===== src/rtl/mem_arbiter_pkg.sv =====
// Shared types and sizes for the icache/dcache to unified-memory arbiter.
// Word addresses are split into an icache half and a dcache half by the MSB.
package mem_arbiter_pkg;

   localparam int BEATS   = 4;
   localparam int DATA_W  = 32;
   localparam int BLOCK_W = BEATS * DATA_W;
   localparam int BLK_AW  = 6;
   localparam int WORD_AW = 9;
   localparam int BCNT_W  = $clog2(BEATS);

   localparam logic D_REGION = 1'b1;

   typedef enum logic [2:0] {
      IDLE,
      D_ACC,
      I_ACC,
      D_DONE,
      I_DONE
   } state_t;

   typedef enum logic {
      SIDE_D = 1'b0,
      SIDE_I = 1'b1
   } side_t;

endpackage


===== src/rtl/mem_arbiter_block_assembler.sv =====
// Gathers the word-sized beats of an icache block fetch into one wide block.
// bcnt selects the word slot being filled and the address of the next beat.
module block_assembler
   import mem_arbiter_pkg::*;
(
   input  logic                clk,
   input  logic                rst,
   input  logic                clear,
   input  logic                capture,
   input  logic [DATA_W-1:0]   word,
   output logic [BCNT_W-1:0]   bcnt,
   output logic [BLOCK_W-1:0]  block,
   output logic                last_beat
);

   logic [BCNT_W-1:0] bcnt_reg;

   assign last_beat = (bcnt_reg == BCNT_W'(BEATS - 1));
   assign bcnt      = bcnt_reg;

   always_ff @(posedge clk or posedge rst) begin
      if (rst) begin
         bcnt_reg <= '0;
      end else if (clear) begin
         bcnt_reg <= '0;
      end else if (capture && !last_beat) begin
         bcnt_reg <= bcnt_reg + BCNT_W'(1);
      end
   end

   generate
      for (genvar gi = 0; gi < BEATS; gi++) begin : g_word
         logic [DATA_W-1:0] word_reg;

         always_ff @(posedge clk or posedge rst) begin
            if (rst) begin
               word_reg <= '0;
            end else if (capture && (bcnt_reg == BCNT_W'(gi))) begin
               word_reg <= word;
            end
         end

         assign block[DATA_W*gi +: DATA_W] = word_reg;
      end
   endgenerate

endmodule


===== src/rtl/mem_arbiter.sv =====
// Round-robin arbiter giving the icache (4-beat block reads) and the dcache
// (single-word reads/writes) shared access to one 32-bit unified memory.
module mem_arbiter
   import mem_arbiter_pkg::*;
(
   input  logic                CLK,
   input  logic                RESET,
   input  logic                I_READ,
   input  logic [BLK_AW-1:0]   I_ADDRESS,
   output logic [BLOCK_W-1:0]  I_READDATA,
   output logic                I_BUSYWAIT,
   input  logic                D_READ,
   input  logic                D_WRITE,
   input  logic [BLK_AW-1:0]   D_ADDRESS,
   input  logic [DATA_W-1:0]   D_WRITEDATA,
   output logic [DATA_W-1:0]   D_READDATA,
   output logic                D_BUSYWAIT,
   output logic                MEM_READ,
   output logic                MEM_WRITE,
   output logic [WORD_AW-1:0]  MEM_ADDRESS,
   output logic [DATA_W-1:0]   MEM_WRITEDATA,
   input  logic [DATA_W-1:0]   MEM_READDATA,
   input  logic                MEM_BUSYWAIT
);

   state_t              state_reg, state_next;
   side_t               last_grant_reg;
   logic                seen_busy_reg;
   logic                mem_read_reg, mem_write_reg;
   logic [WORD_AW-1:0]  mem_address_reg;
   logic [DATA_W-1:0]   mem_writedata_reg, d_readdata_reg;

   logic                d_req, access_active, complete;
   logic                grant_d, grant_i, beat_capture, last_beat;
   logic [BCNT_W-1:0]   bcnt;

   assign d_req         = D_READ | D_WRITE;
   assign access_active = mem_read_reg | mem_write_reg;
   // An access ends on the first edge that sees busy low after it was seen high.
   assign complete      = access_active && seen_busy_reg && !MEM_BUSYWAIT;
   assign beat_capture  = (state_reg == I_ACC) && complete;

   block_assembler u_block_assembler (
      .clk       (CLK),
      .rst       (RESET),
      .clear     (grant_i),
      .capture   (beat_capture),
      .word      (MEM_READDATA),
      .bcnt      (bcnt),
      .block     (I_READDATA),
      .last_beat (last_beat)
   );

   always_ff @(posedge CLK or posedge RESET) begin
      if (RESET) begin
         state_reg <= IDLE;
      end else begin
         state_reg <= state_next;
      end
   end

   always_comb begin
      state_next = state_reg;
      grant_d    = 1'b0;
      grant_i    = 1'b0;
      case (state_reg)
         IDLE: begin
            if (d_req && (!I_READ || (last_grant_reg == SIDE_I))) begin
               grant_d    = 1'b1;
               state_next = D_ACC;
            end else if (I_READ) begin
               grant_i    = 1'b1;
               state_next = I_ACC;
            end
         end
         D_ACC:   if (complete) state_next = D_DONE;
         I_ACC:   if (complete && last_beat) state_next = I_DONE;
         default: state_next = IDLE;
      endcase
   end

   always_comb begin
      D_BUSYWAIT = d_req && (state_reg != D_DONE);
      I_BUSYWAIT = I_READ && (state_reg != I_DONE);
   end

   // Strobes are dropped on every completion edge; between icache beats the
   // strobe-low cycle in I_ACC reissues the read for the next word.
   always_ff @(posedge CLK or posedge RESET) begin
      if (RESET) begin
         last_grant_reg    <= SIDE_I;
         seen_busy_reg     <= 1'b0;
         mem_read_reg      <= 1'b0;
         mem_write_reg     <= 1'b0;
         mem_address_reg   <= '0;
         mem_writedata_reg <= '0;
         d_readdata_reg    <= '0;
      end else begin
         if (access_active && MEM_BUSYWAIT) begin
            seen_busy_reg <= 1'b1;
         end
         if (grant_d) begin
            mem_write_reg     <= D_WRITE;
            mem_read_reg      <= !D_WRITE;
            mem_address_reg   <= {D_REGION, {(WORD_AW-BLK_AW-1){1'b0}}, D_ADDRESS};
            mem_writedata_reg <= D_WRITEDATA;
            seen_busy_reg     <= 1'b0;
            last_grant_reg    <= SIDE_D;
         end else if (grant_i) begin
            mem_read_reg      <= 1'b1;
            mem_address_reg   <= {~D_REGION, I_ADDRESS, {BCNT_W{1'b0}}};
            seen_busy_reg     <= 1'b0;
            last_grant_reg    <= SIDE_I;
         end else if ((state_reg == D_ACC) && complete) begin
            if (mem_read_reg) begin
               d_readdata_reg <= MEM_READDATA;
            end
            mem_read_reg  <= 1'b0;
            mem_write_reg <= 1'b0;
         end else if ((state_reg == I_ACC) && complete) begin
            mem_read_reg <= 1'b0;
         end else if ((state_reg == I_ACC) && !access_active) begin
            mem_read_reg    <= 1'b1;
            mem_address_reg <= {~D_REGION, I_ADDRESS, bcnt};
            seen_busy_reg   <= 1'b0;
         end
      end
   end

   assign MEM_READ      = mem_read_reg;
   assign MEM_WRITE     = mem_write_reg;
   assign MEM_ADDRESS   = mem_address_reg;
   assign MEM_WRITEDATA = mem_writedata_reg;
   assign D_READDATA    = d_readdata_reg;

endmodule


===== config.mk =====
export PLATFORM = ihp-sg13g2
export DESIGN_NAME = mem_arbiter
export DESIGN_NICKNAME = d
export VERILOG_FILES = /design/src/rtl/mem_arbiter_pkg.sv /design/src/rtl/mem_arbiter_block_assembler.sv /design/src/rtl/mem_arbiter.sv
export SDC_FILE = /design/constraint.sdc
export NUM_CORES = 1
export LEC_CHECK = 0
export BUFFER_PORTS_ARGS = -buffer_cell sg13g2_buf_2
export CAP_MARGIN = 30
export CORE_ASPECT_RATIO = 0.7
export CORE_UTILIZATION = 50
export DETAILED_ROUTE_END_ITERATION = 10
export MAX_ROUTING_LAYER = Metal4
export PLACE_DENSITY = 0.8
export SLEW_MARGIN = 10
export SYNTH_ARGS = -nofsm -noshare
export SYNTH_HDL_FRONTEND = slang
export SYNTH_SLANG_ARGS = --single-unit

===== constraint.sdc =====
create_clock -name CLK -period 6.01 [get_ports CLK]
set_input_delay 0.3005 -clock CLK [delete_from_list [all_inputs] [get_ports CLK]]
set_output_delay 0.3005 -clock CLK [all_outputs]
set_load 0.02 [all_outputs]

==> summary.md, run 1 <==
| Metric | Value |
|---|---|
| R2R setup slack | `4.03 ns` |
| Post-Route WL | `32700 µm` |
| Seq/Total Area, Yosys | `68.4%` |
| Post-CTS Setup Inserts | `0` |
| Reg clk slew, reported paths | `0.03 ns` |
| DR iter-0 viols | `307` |
| Yosys top cell area share | `68.4%` |
| Fin. max-slew vios | `0` |
| DRT Pass-1 Iters | `4` |
| Peak supply drop | `2.63 mV` |
| Area Overhead vs Synth | `26.8%` |
| Dominant cell by count in the synthesized netlist | `dfrbpq_1` |
| GPL Wtd Cong | `0.723` |
| Place WS | `3.80 ns` |
| Largest net degree at the start of global routing | `9` |
| Avg Inst Size Synth | `29.3 µm²` |
| TritonCTS clock tree | `done` |
| Wl on Metal2 | `17800 µm` |
| Ports | `287` |
| Metal4 WL | `250 µm` |
| Initial Utilization | `50.6%` |
| Setup-failing EPs final | `0` |
| Via count | `5309` |
| Die W | `242 µm` |
| Ant. Diodes | `0` |
| Final Hold Vio Count | `0` |
| Ys flop type | `dfrbpq_1` |
| Number of remaining DRC errors | `0` |
| Grt total ovfl | `0` |
| Final WS setup | `4.03 ns` |
| Cts hold-fix bufs | `0` |
| Mapped Cells | `513` |
| Final core occ | `64.2%` |
| Number of flip-flops in the largest register | `128` |
| Hold WC Path Type | `primary input to flop` |
| Syn Nets | `595` |
| Skew-Pair Late Insertion Delay | `0.29 ns` |
| Site Rows | `38` |
| Placed cells | `830` |
| CTS Buf Count | `32` |
| Fin area | `19100 µm²` |
| Core ar. | `29700 µm²` |
| DR WL Metal3 | `14600 µm` |
| Die area | `43700 µm²` |
| Filler Cell Count | `1324` |
| Max-fanout violation count | `0` |
| Clock root buffer master | `buf_8` |
| GR Util All Layers | `13.2%` |
| CP Launch Type | `flop` |
| Tightest Pin Transition | `0.612 ns` |
| Hold Crit Depth | `3` |
| Via density | `6.14` |
| CTS Sinks | `210` |
| Count of cell types in the netlist | `32` |
| Vias in the first global route | `6111` |
| Outcome | `finished, final reports clean` |
| Worst-case clock buffer depth | `3` |
| Syn Std Cell Area | `15000 µm²` |
| Period Utilization, post-route | `33.0%` |
| Setup Skew | `0.00441 ns` |
| Worst path required time | `6.17 ns` |
| Worst Path Arrival | `2.14 ns` |
| WL/cell | `37.8 µm` |
| Port bufs | `286` |
| Slew headroom | `75.6%` |
| First-pass GRT wire length | `48600 µm` |
| RR Startpoint | `state_reg[2]` |
| Routed Antenna Nets | `0` |
| Initial antenna violation count | `0` |
| Synth area leader | `dfrbpq_1` |
| Post-cts sizing count | `0` |
| Final nets | `946` |
| Leak | `831 nW` |
| CTS H-tree depth | `2` |
| Die Ht | `180 µm` |
| Setup TNS | `0 ns` |
| #FFs+latches synth | `210` |
| Hold Startpoint | `I_ADDRESS[4]` |
| Placed cell area | `17600 µm²` |
| Max-cap viol count | `0` |
| Share of layout cells above drive strength 1 | `37.7%` |
| Pwr/cell area | `292 nW/µm²` |
| Fmax | `0.505 GHz` |
| Well tap count | `0` |
| Crit-path max FO | `8` |
| Critical path type | `flop to flop` |
| Commonest cells post-synth | `dfrbpq_1 (210), mux2_1 (199), buf_2 (13)` |
| HPWL Detailed | `26200 µm` |
| Register-to-Register Path Depth | `6` |
| Unrepaired setup endpoints after global routing | `no` |
| Crit Reg-Reg Endpoint | `u_block_assembler.g_word[2].word_reg[8]` |
| Post-route insts no fill | `864` |
| Crit end category | `flop` |
| Hold Path End | `MEM_ADDRESS[6]` |
| Main area contributors after synthesis | `dfrbpq_1 (68%), mux2_1 (24%), buf_8 (0.94%)` |
| Ys Warns | `1` |
| Min Clock Period, post-route | `1.98 ns` |
-- worst max-delay path, stage by stage, from the launching register on --
cell and delay (ns):
dfrbpq_1 0.24, nand2b_2 0.15, nor4_2 0.18, nand3_1 0.56, buf_1 0.30, buf_1 0.23
mux2_1 0.19
-- where the power goes --
| group | switching (W) | internal, W |
|---|---|---|
| combinational | 0.000739 | 0.000693 |
| sequential | 0.000250 | 0.00275 |
| clock | 0.000387 | 0.000758 |
| total | 0.00138 | 0.00420 |
-- kinds of logic (layout without fill, tap and decap cells) --
| logic type | count (synthesis) | in the layout | share of synthesized area [%] |
|---|---|---|---|
| flops | 210 | 210 | 68.4 |
| xor+xnor | 1 | 1 | 0.0965 |
| compound gates | 18 | 18 | 1.21 |
| mux | 201 | 201 | 24.3 |
| buf+inv | 40 | 391 | 3.28 |
| simple gates | 43 | 43 | 2.77 |
-- worst max-delay path by stage --
stage | slack (ns) | startpoint | to
after CTS | 3.98 | state_reg[2] | u_block_assembler.g_word[1].word_reg[11]
after global placement | 3.93 | MEM_BUSYWAIT | u_block_assembler.g_word[1].word_reg[10]
final | 4.03 | state_reg[2] | u_block_assembler.g_word[2].word_reg[8]
after detailed placement | 3.80 | MEM_BUSYWAIT | u_block_assembler.g_word[1].word_reg[11]
after floorplan | 1.94 | RESET | D_READDATA[0]
after global routing | 3.84 | state_reg[2] | u_block_assembler.g_word[1].word_reg[11]
-- routing by layer --
layer,vias up,track usage (%),part of all wire [%]
Metal2,2566,23.6,55
Metal1,2685,-,-
Metal4,0,0.0788,0.76
Metal5,-,-,0
Metal3,58,15.5,45
-- cell type report --
class                   count  area, µm²  area share [%]
clock buffers              34       1430            7.51
inverters                   8       43.5           0.228
multi-input cells         263       4260            22.3
flip-flops and latches    210      10300            53.9
repair buffers            349       3050            16.0
-- cells in the final DEF, fill, tap and decap left out, types with 2 or more instances in the layout --
cell type and count:
mux2_1 199, a22oi_1 2, buf_8 5, dfrbpq_1 210
o21ai_1 8, nand2_1 7, buf_1 63, nor2b_1 4
nand3b_1 2, nor2_1 7, buf_16 29, a21oi_1 5
a221oi_1 2, nand2b_1 2, nand3_1 5, nor3_1 4
buf_2 286, inv_1 8, mux2_2 2, or2_1 3
-- metrics by stage --
stage	hold slack, ns	power (W)
CTS	0.173	0.00561
global placement	0.281	0.00441
floorplan	0.270	0.00382
finish	0.194	0.00558
global route	0.168	0.00578
detailed placement	0.286	0.00446
(Power assumes the default switching activity.)
==> run 2, diff against run 1 <==
- ABC_AREA: not set -> 1
- clock period: 6.01 -> 1.9 ns (I/O delays scaled with it)
==> summary.md, run 2 <==
| Metric | Value |
|---|---|
| Area Overhead vs Synth | `29.3%` |
| Worst path required time | `2.06 ns` |
| Share of layout cells above drive strength 1 | `29.5%` |
| Peak supply drop | `12.5 mV` |
| Syn Std Cell Area | `15400 µm²` |
| Max incr delay on CP | `0.24 ns` |
| Post-route insts no fill | `1161` |
| Setup TNS | `0 ns` |
| Dominant cell by count in the synthesized netlist | `dfrbpq_1` |
| Ports | `287` |
| Crit-path cells | `nand3_1, inv_1, nand3_1, buf_1, buf_1, buf_1, o21ai_1` |
| Max-fanout violation count | `0` |
| TritonCTS clock tree | `done` |
| Fin. max-slew vios | `0` |
| Setup Skew | `0.00704 ns` |
| Number of flip-flops in the largest register | `128` |
| Post-Route WL | `35000 µm` |
| Unrepaired setup endpoints after global routing | `no` |
| Crit end category | `flop` |
| Largest net degree at the start of global routing | `9` |
| Hold WC Path Type | `primary input to flop` |
| CTS Sinks | `210` |
| Pwr Total | `0.0182 W` |
| Synth area leader | `dfrbpq_1` |
| HPWL Detailed | `27300 µm` |
| Initial antenna violation count | `0` |
| Reg clk slew, reported paths | `0.03 ns` |
| Min Clock Period, post-route | `1.49 ns` |
| Fmax | `0.672 GHz` |
| Final core occ | `66.2%` |
| Worst path slowest cell | `dfrbpq_1` |
| Ant. Diodes | `0` |
| DR WL Metal3 | `15300 µm` |
| Leak | `793 nW` |
| Main area contributors after synthesis | `dfrbpq_1 (67%), o21ai_1 (9.8%), nand2_1 (8.8%)` |
| Via count | `6690` |
| #FFs+latches synth | `210` |
| CTS H-tree depth | `2` |
| Most common cell after layout, fill and taps aside | `buf_2` |
| GR Util All Layers | `13.9%` |
| Die W | `245 µm` |
| Clock root buffer master | `buf_8` |
| Well tap count | `0` |
| Commonest cells post-synth | `dfrbpq_1 (210), nand2_1 (186), o21ai_1 (167)` |
| WL/cell | `30.1 µm` |
| Critical path type | `flop to flop` |
| Worst Path Arrival | `1.64 ns` |
| CTS Buf Count | `32` |
| Tightest Pin Transition | `0.280 ns` |
| DR iter-0 viols | `319` |
| Ys Warns | `1` |
| Ys flop type | `dfrbpq_1` |
| Pwr/cell area | `916 nW/µm²` |
| Die area | `44500 µm²` |
| Max-cap viol count | `0` |
| Die Ht | `182 µm` |
| Vias in the first global route | `7041` |
| Area of the multi-input gates | `4000 µm²` |
| Seq/Total Area, Yosys | `66.8%` |
| Final nets | `1243` |
| Final Hold Vio Count | `0` |
| Skew-Pair Late Insertion Delay | `0.29 ns` |
| Post-CTS Setup Inserts | `0` |
| Most frequent cells in the layout | `buf_2 (292), dfrbpq_1 (210), nand2_1 (186)` |
| Slew headroom | `88.8%` |
| First-pass GRT wire length | `52300 µm` |
| GPL Wtd Cong | `0.718` |
| Metal4 WL | `798 µm` |
| FF+latch area | `10300 µm²` |
| Initial Utilization | `51.2%` |
| Setup-failing EPs final | `0` |
| Port bufs | `286` |
| Period Utilization, post-route | `78.4%` |
| DRT Pass-1 Iters | `4` |
| Place WS | `0.407 ns` |
| CP Launch Type | `flop` |
| Avg Inst Size Synth | `20.6 µm²` |
| Grt total ovfl | `0` |
| Top cell by count, worst path | `buf_1` |
| Yosys top cell area share | `66.8%` |
| Final WS setup | `0.411 ns` |
| Crit-path max FO | `8` |
| Mapped Cells | `749` |
| Outcome | `finished, final reports clean` |
| Filler Cell Count | `1396` |
| Count of cell types in the netlist | `23` |
| Via density | `5.76` |
| Routed Antenna Nets | `0` |
| Site Rows | `38` |
| Syn Nets | `831` |
| Core ar. | `30100 µm²` |
| Placed cells | `1094` |
| Number of remaining DRC errors | `0` |
| Wl on Metal2 | `18900 µm` |
| Worst-case clock buffer depth | `3` |
-- run 2: layout make-up --
cell class	instances	area share, %
flip-flops and latches	210	51.7
multi-input cells	444	20.1
repair buffers	423	19.6
clock buffers	34	7.20
inverters	50	1.43
-- run 2: layer usage --
metal / GRT usage (%) / share of wire [%] / vias up
Metal1: - / - / 3455
Metal2: 25.0 / 54 / 3140
Metal3: 15.9 / 44 / 95
Metal4: 0.222 / 2.3 / 0
Metal5: - / 0 / -
-- run 2: report_power, final --
group | internal [W] | switching (W)
logic | 0.00197 | 0.00292
clock network | 0.00240 | 0.00122
registers | 0.00893 | 0.000786
total | 0.0133 | 0.00493
-- run 2: path summary, 6_finish.rpt --
check	startpoint	to	slack (ns)	cells past startpoint
max in group asynchronous	RESET	u_block_assembler.g_word[3].word_reg[14]	1.16	5
setup reg to reg	state_reg[0]	D_READDATA[7]	0.41	7
hold / removal	D_WRITEDATA[26]	MEM_WRITEDATA[26]	0.03	2
setup / recovery	state_reg[0]	D_READDATA[7]	0.41	7
min in group asynchronous	RESET	MEM_WRITEDATA[12]	0.21	3
hold reg to reg	u_block_assembler.g_word[0].word_reg[13]	u_block_assembler.g_word[0].word_reg[13]	0.28	2
-- run 2: through the flow --
step                      cell area (µm²)  hold WS [ns]
after CTS                           19900       0.00308
after global placement              17900         0.274
after floorplan                     15400         0.204
after detailed placement            17900         0.280
after global routing                19900       0.00563
final                               19900        0.0302
-- run 2: worst max-delay path: cells and delay by family, from the launching register on --
kind | cells | cell delay [ns]
flops | 1 | 0.24
simple gates | 2 | 0.42
compound gates | 1 | 0.10
buf+inv | 4 | 0.58
-- run 2: cells by family (layout without fill, tap and decap cells) --
group                  count (synthesis)  after routing  synth area share (%)
and+or+nand+nor                      236            236                  11.8
AOI/OAI and AO/OA                    176            176                  10.4
muxes                                 32             32                  3.77
DFF                                  210            210                  66.8
buffers and inverters                 95            507                  7.21
-- run 2: repair_timing --
item	4_1_cts	5_1_grt
hold endpoints to repair	32	1
resized for setup	0	0
setup endpoints to repair	0	0
hold buffers	32	1
==> run 3, diff against run 2 <==
- CORE_UTILIZATION: 50 -> 46
- PLACE_DENSITY: 0.8 -> 0.77
- clock period: 1.9 -> 1.3 ns (I/O delays scaled with it)
==> summary.md, run 3 (same netlist as run 2, synthesis figures left out) <==
| Metric | Value |
|---|---|
| Outcome | `finished, final reports clean` |
| Die W | `254 µm` |
| Setup TNS | `0 ns` |
| First-pass GRT wire length | `53000 µm` |
| Via density | `5.72` |
| DR WL Metal3 | `16400 µm` |
| Max-fanout violation count | `0` |
| Peak supply drop | `24.5 mV` |
| Clock root buffer master | `buf_8` |
| Pwr/cell area | `1320 nW/µm²` |
| Skew-Pair Late Insertion Delay | `0.29 ns` |
| TritonCTS clock tree | `done` |
| DRT Pass-1 Iters | `5` |
| Filler Cell Count | `1610` |
| Post-Route WL | `35700 µm` |
| Ant. Diodes | `0` |
| Slew headroom | `90.7%` |
| Site Rows | `40` |
| Max incr delay on CP | `0.21 ns` |
| Period Utilization, post-route | `94.3%` |
| Crit end category | `flop` |
| Share of power burned in registers | `53.1%` |
| Worst path required time | `1.46 ns` |
| Vias in the first global route | `7126` |
| Worst Path Arrival | `1.38 ns` |
| Hold WC Path Type | `primary input to flop` |
| CTS H-tree depth | `2` |
| GPL Wtd Cong | `0.747` |
| Wl on Metal2 | `18700 µm` |
| Most common cell after layout, fill and taps aside | `buf_2` |
| Area Overhead vs Synth | `32.1%` |
| Metal4 WL | `577 µm` |
| Leak | `959 nW` |
| Port bufs | `286` |
| HPWL Detailed | `27900 µm` |
| CP top delay family | `buffers and inverters` |
| Reg clk slew, reported paths | `0.03 ns` |
| CTS Buf Count | `32` |
| Routed Antenna Nets | `0` |
| Crit-path cells | `nor2_2, nor3_2, buf_1, nand4_1, buf_4, buf_1, o21ai_1` |
| P_int | `0.0196 W` |
| DR iter-0 viols | `371` |
| Number of remaining DRC errors | `0` |
| Fin. max-slew vios | `0` |
| Via count | `6819` |
| Logic pwr share | `27.0%` |
| Top cell by count, worst path | `buf_1` |
| Max-cap viol count | `0` |
| Min Clock Period, post-route | `1.23 ns` |
| Initial Utilization | `46.6%` |
| Die area | `47700 µm²` |
| Number of flip-flops in the largest register | `128` |
| Worst path slowest cell | `dfrbpq_1` |
| Switch Pwr | `0.00725 W` |
| Tightest Pin Transition | `0.234 ns` |
| Well tap count | `0` |
| Sw frac | `27.0%` |
| Setup-failing EPs final | `0` |
| CP Launch Type | `flop` |
| Ports | `287` |
| Place WS | `-0.0113 ns` |
| Final Hold Vio Count | `0` |
| Final WS setup | `0.0746 ns` |
| Critical path type | `flop to flop` |
| Clk pwr share | `19.9%` |
| Worst-case clock buffer depth | `3` |
| Grt total ovfl | `0` |
| Initial antenna violation count | `0` |
| Most frequent cells in the layout | `buf_2 (310), dfrbpq_1 (210), nand2_1 (185)` |
| Fmax | `0.816 GHz` |
| Share of layout cells above drive strength 1 | `31.9%` |
| CTS Sinks | `210` |
| Crit-path max FO | `8` |
| Final nets | `1275` |
| Worst Path Buf+Inv | `3` |
| WL/cell | `29.9 µm` |
| Core ar. | `33000 µm²` |
| Setup Skew | `0.0126 ns` |
| GR Util All Layers | `13.1%` |
| Die Ht | `188 µm` |
| Largest net degree at the start of global routing | `9` |
run 3: cell types whose count changed in the layout (fill, tap and decap cells not counted), sizes merged:
| cell | before | now |
|---|---|---|
| dlygate4sd3 | 33 | 35 |
| buf | 424 | 454 |
run 3: final timing paths:
kind	start	end	slack [ns]	cells past startpoint
max	MEM_WRITE	u_block_assembler.g_word[0].word_reg[22]	0.07	7
min	MEM_BUSYWAIT	seen_busy_reg	0.009	3
max reg2reg	MEM_WRITE	u_block_assembler.g_word[0].word_reg[22]	0.07	7
min reg2reg	u_block_assembler.g_word[2].word_reg[2]	u_block_assembler.g_word[2].word_reg[2]	0.29	2
max in group asynchronous	RESET	D_READDATA[13]	0.76	4
min in group asynchronous	RESET	u_block_assembler.g_word[1].word_reg[15]	0.20	3
run 3: power by group through the flow:
stage          logic, W  registers (W)  clock network (W)
4_1_cts         0.00725         0.0142            0.00535
2_1_floorplan   0.00264         0.0156                  0
3_5_place_dp    0.00718         0.0143                  0
3_3_place_gp    0.00700         0.0142                  0
6_report        0.00725         0.0142            0.00532
5_1_grt         0.00784         0.0145            0.00556
run 3: cell type report:
class | instances | area, µm² | area share (%)
flip-flops and latches | 210 | 10300 | 50.6
repair buffers | 455 | 4330 | 21.3
multi-input cells | 444 | 4020 | 19.7
clock buffers | 34 | 1430 | 7.04
inverters | 50 | 285 | 1.40
run 3: metal layers:
metal / up-vias / global-route usage [%] / share of wire, %
Metal5: - / - / 0
Metal1: 3527 / - / -
Metal4: 0 / 0.0910 / 1.6
Metal3: 98 / 16.0 / 46
Metal2: 3194 / 22.6 / 52
run 3: repair_timing:
action,in CTS,in global routing
pin swaps,1,4
resized for setup,0,16
hold endpoints to repair,35,0
hold buffers,35,0
setup buffers,2,10
endpoints found under the setup margin,1,113
run 3: worst register-to-register path, delay by kind of cell, from the launching register on:
family	cells	stage delay, ns
flip-flops	1	0.21
buffers and inverters	3	0.42
AND/OR/NAND/NOR	3	0.36
AO/OA/AOI/OAI	1	0.11
run 3: through the flow:
stage          instances  total power, W  hold WS (ns)  util, %  instance area (µm²)
2_1_floorplan        749          0.0183         0.174        -                15400
3_3_place_gp        1112          0.0212         0.245     55.1                18200
3_5_place_dp        1112          0.0214         0.246     55.1                18200
4_1_cts             1183          0.0268       0.00159     61.2                20200
5_1_grt             1193          0.0279        0.0168     61.6                20300
6_report            1193          0.0268       0.00886     61.6                20300
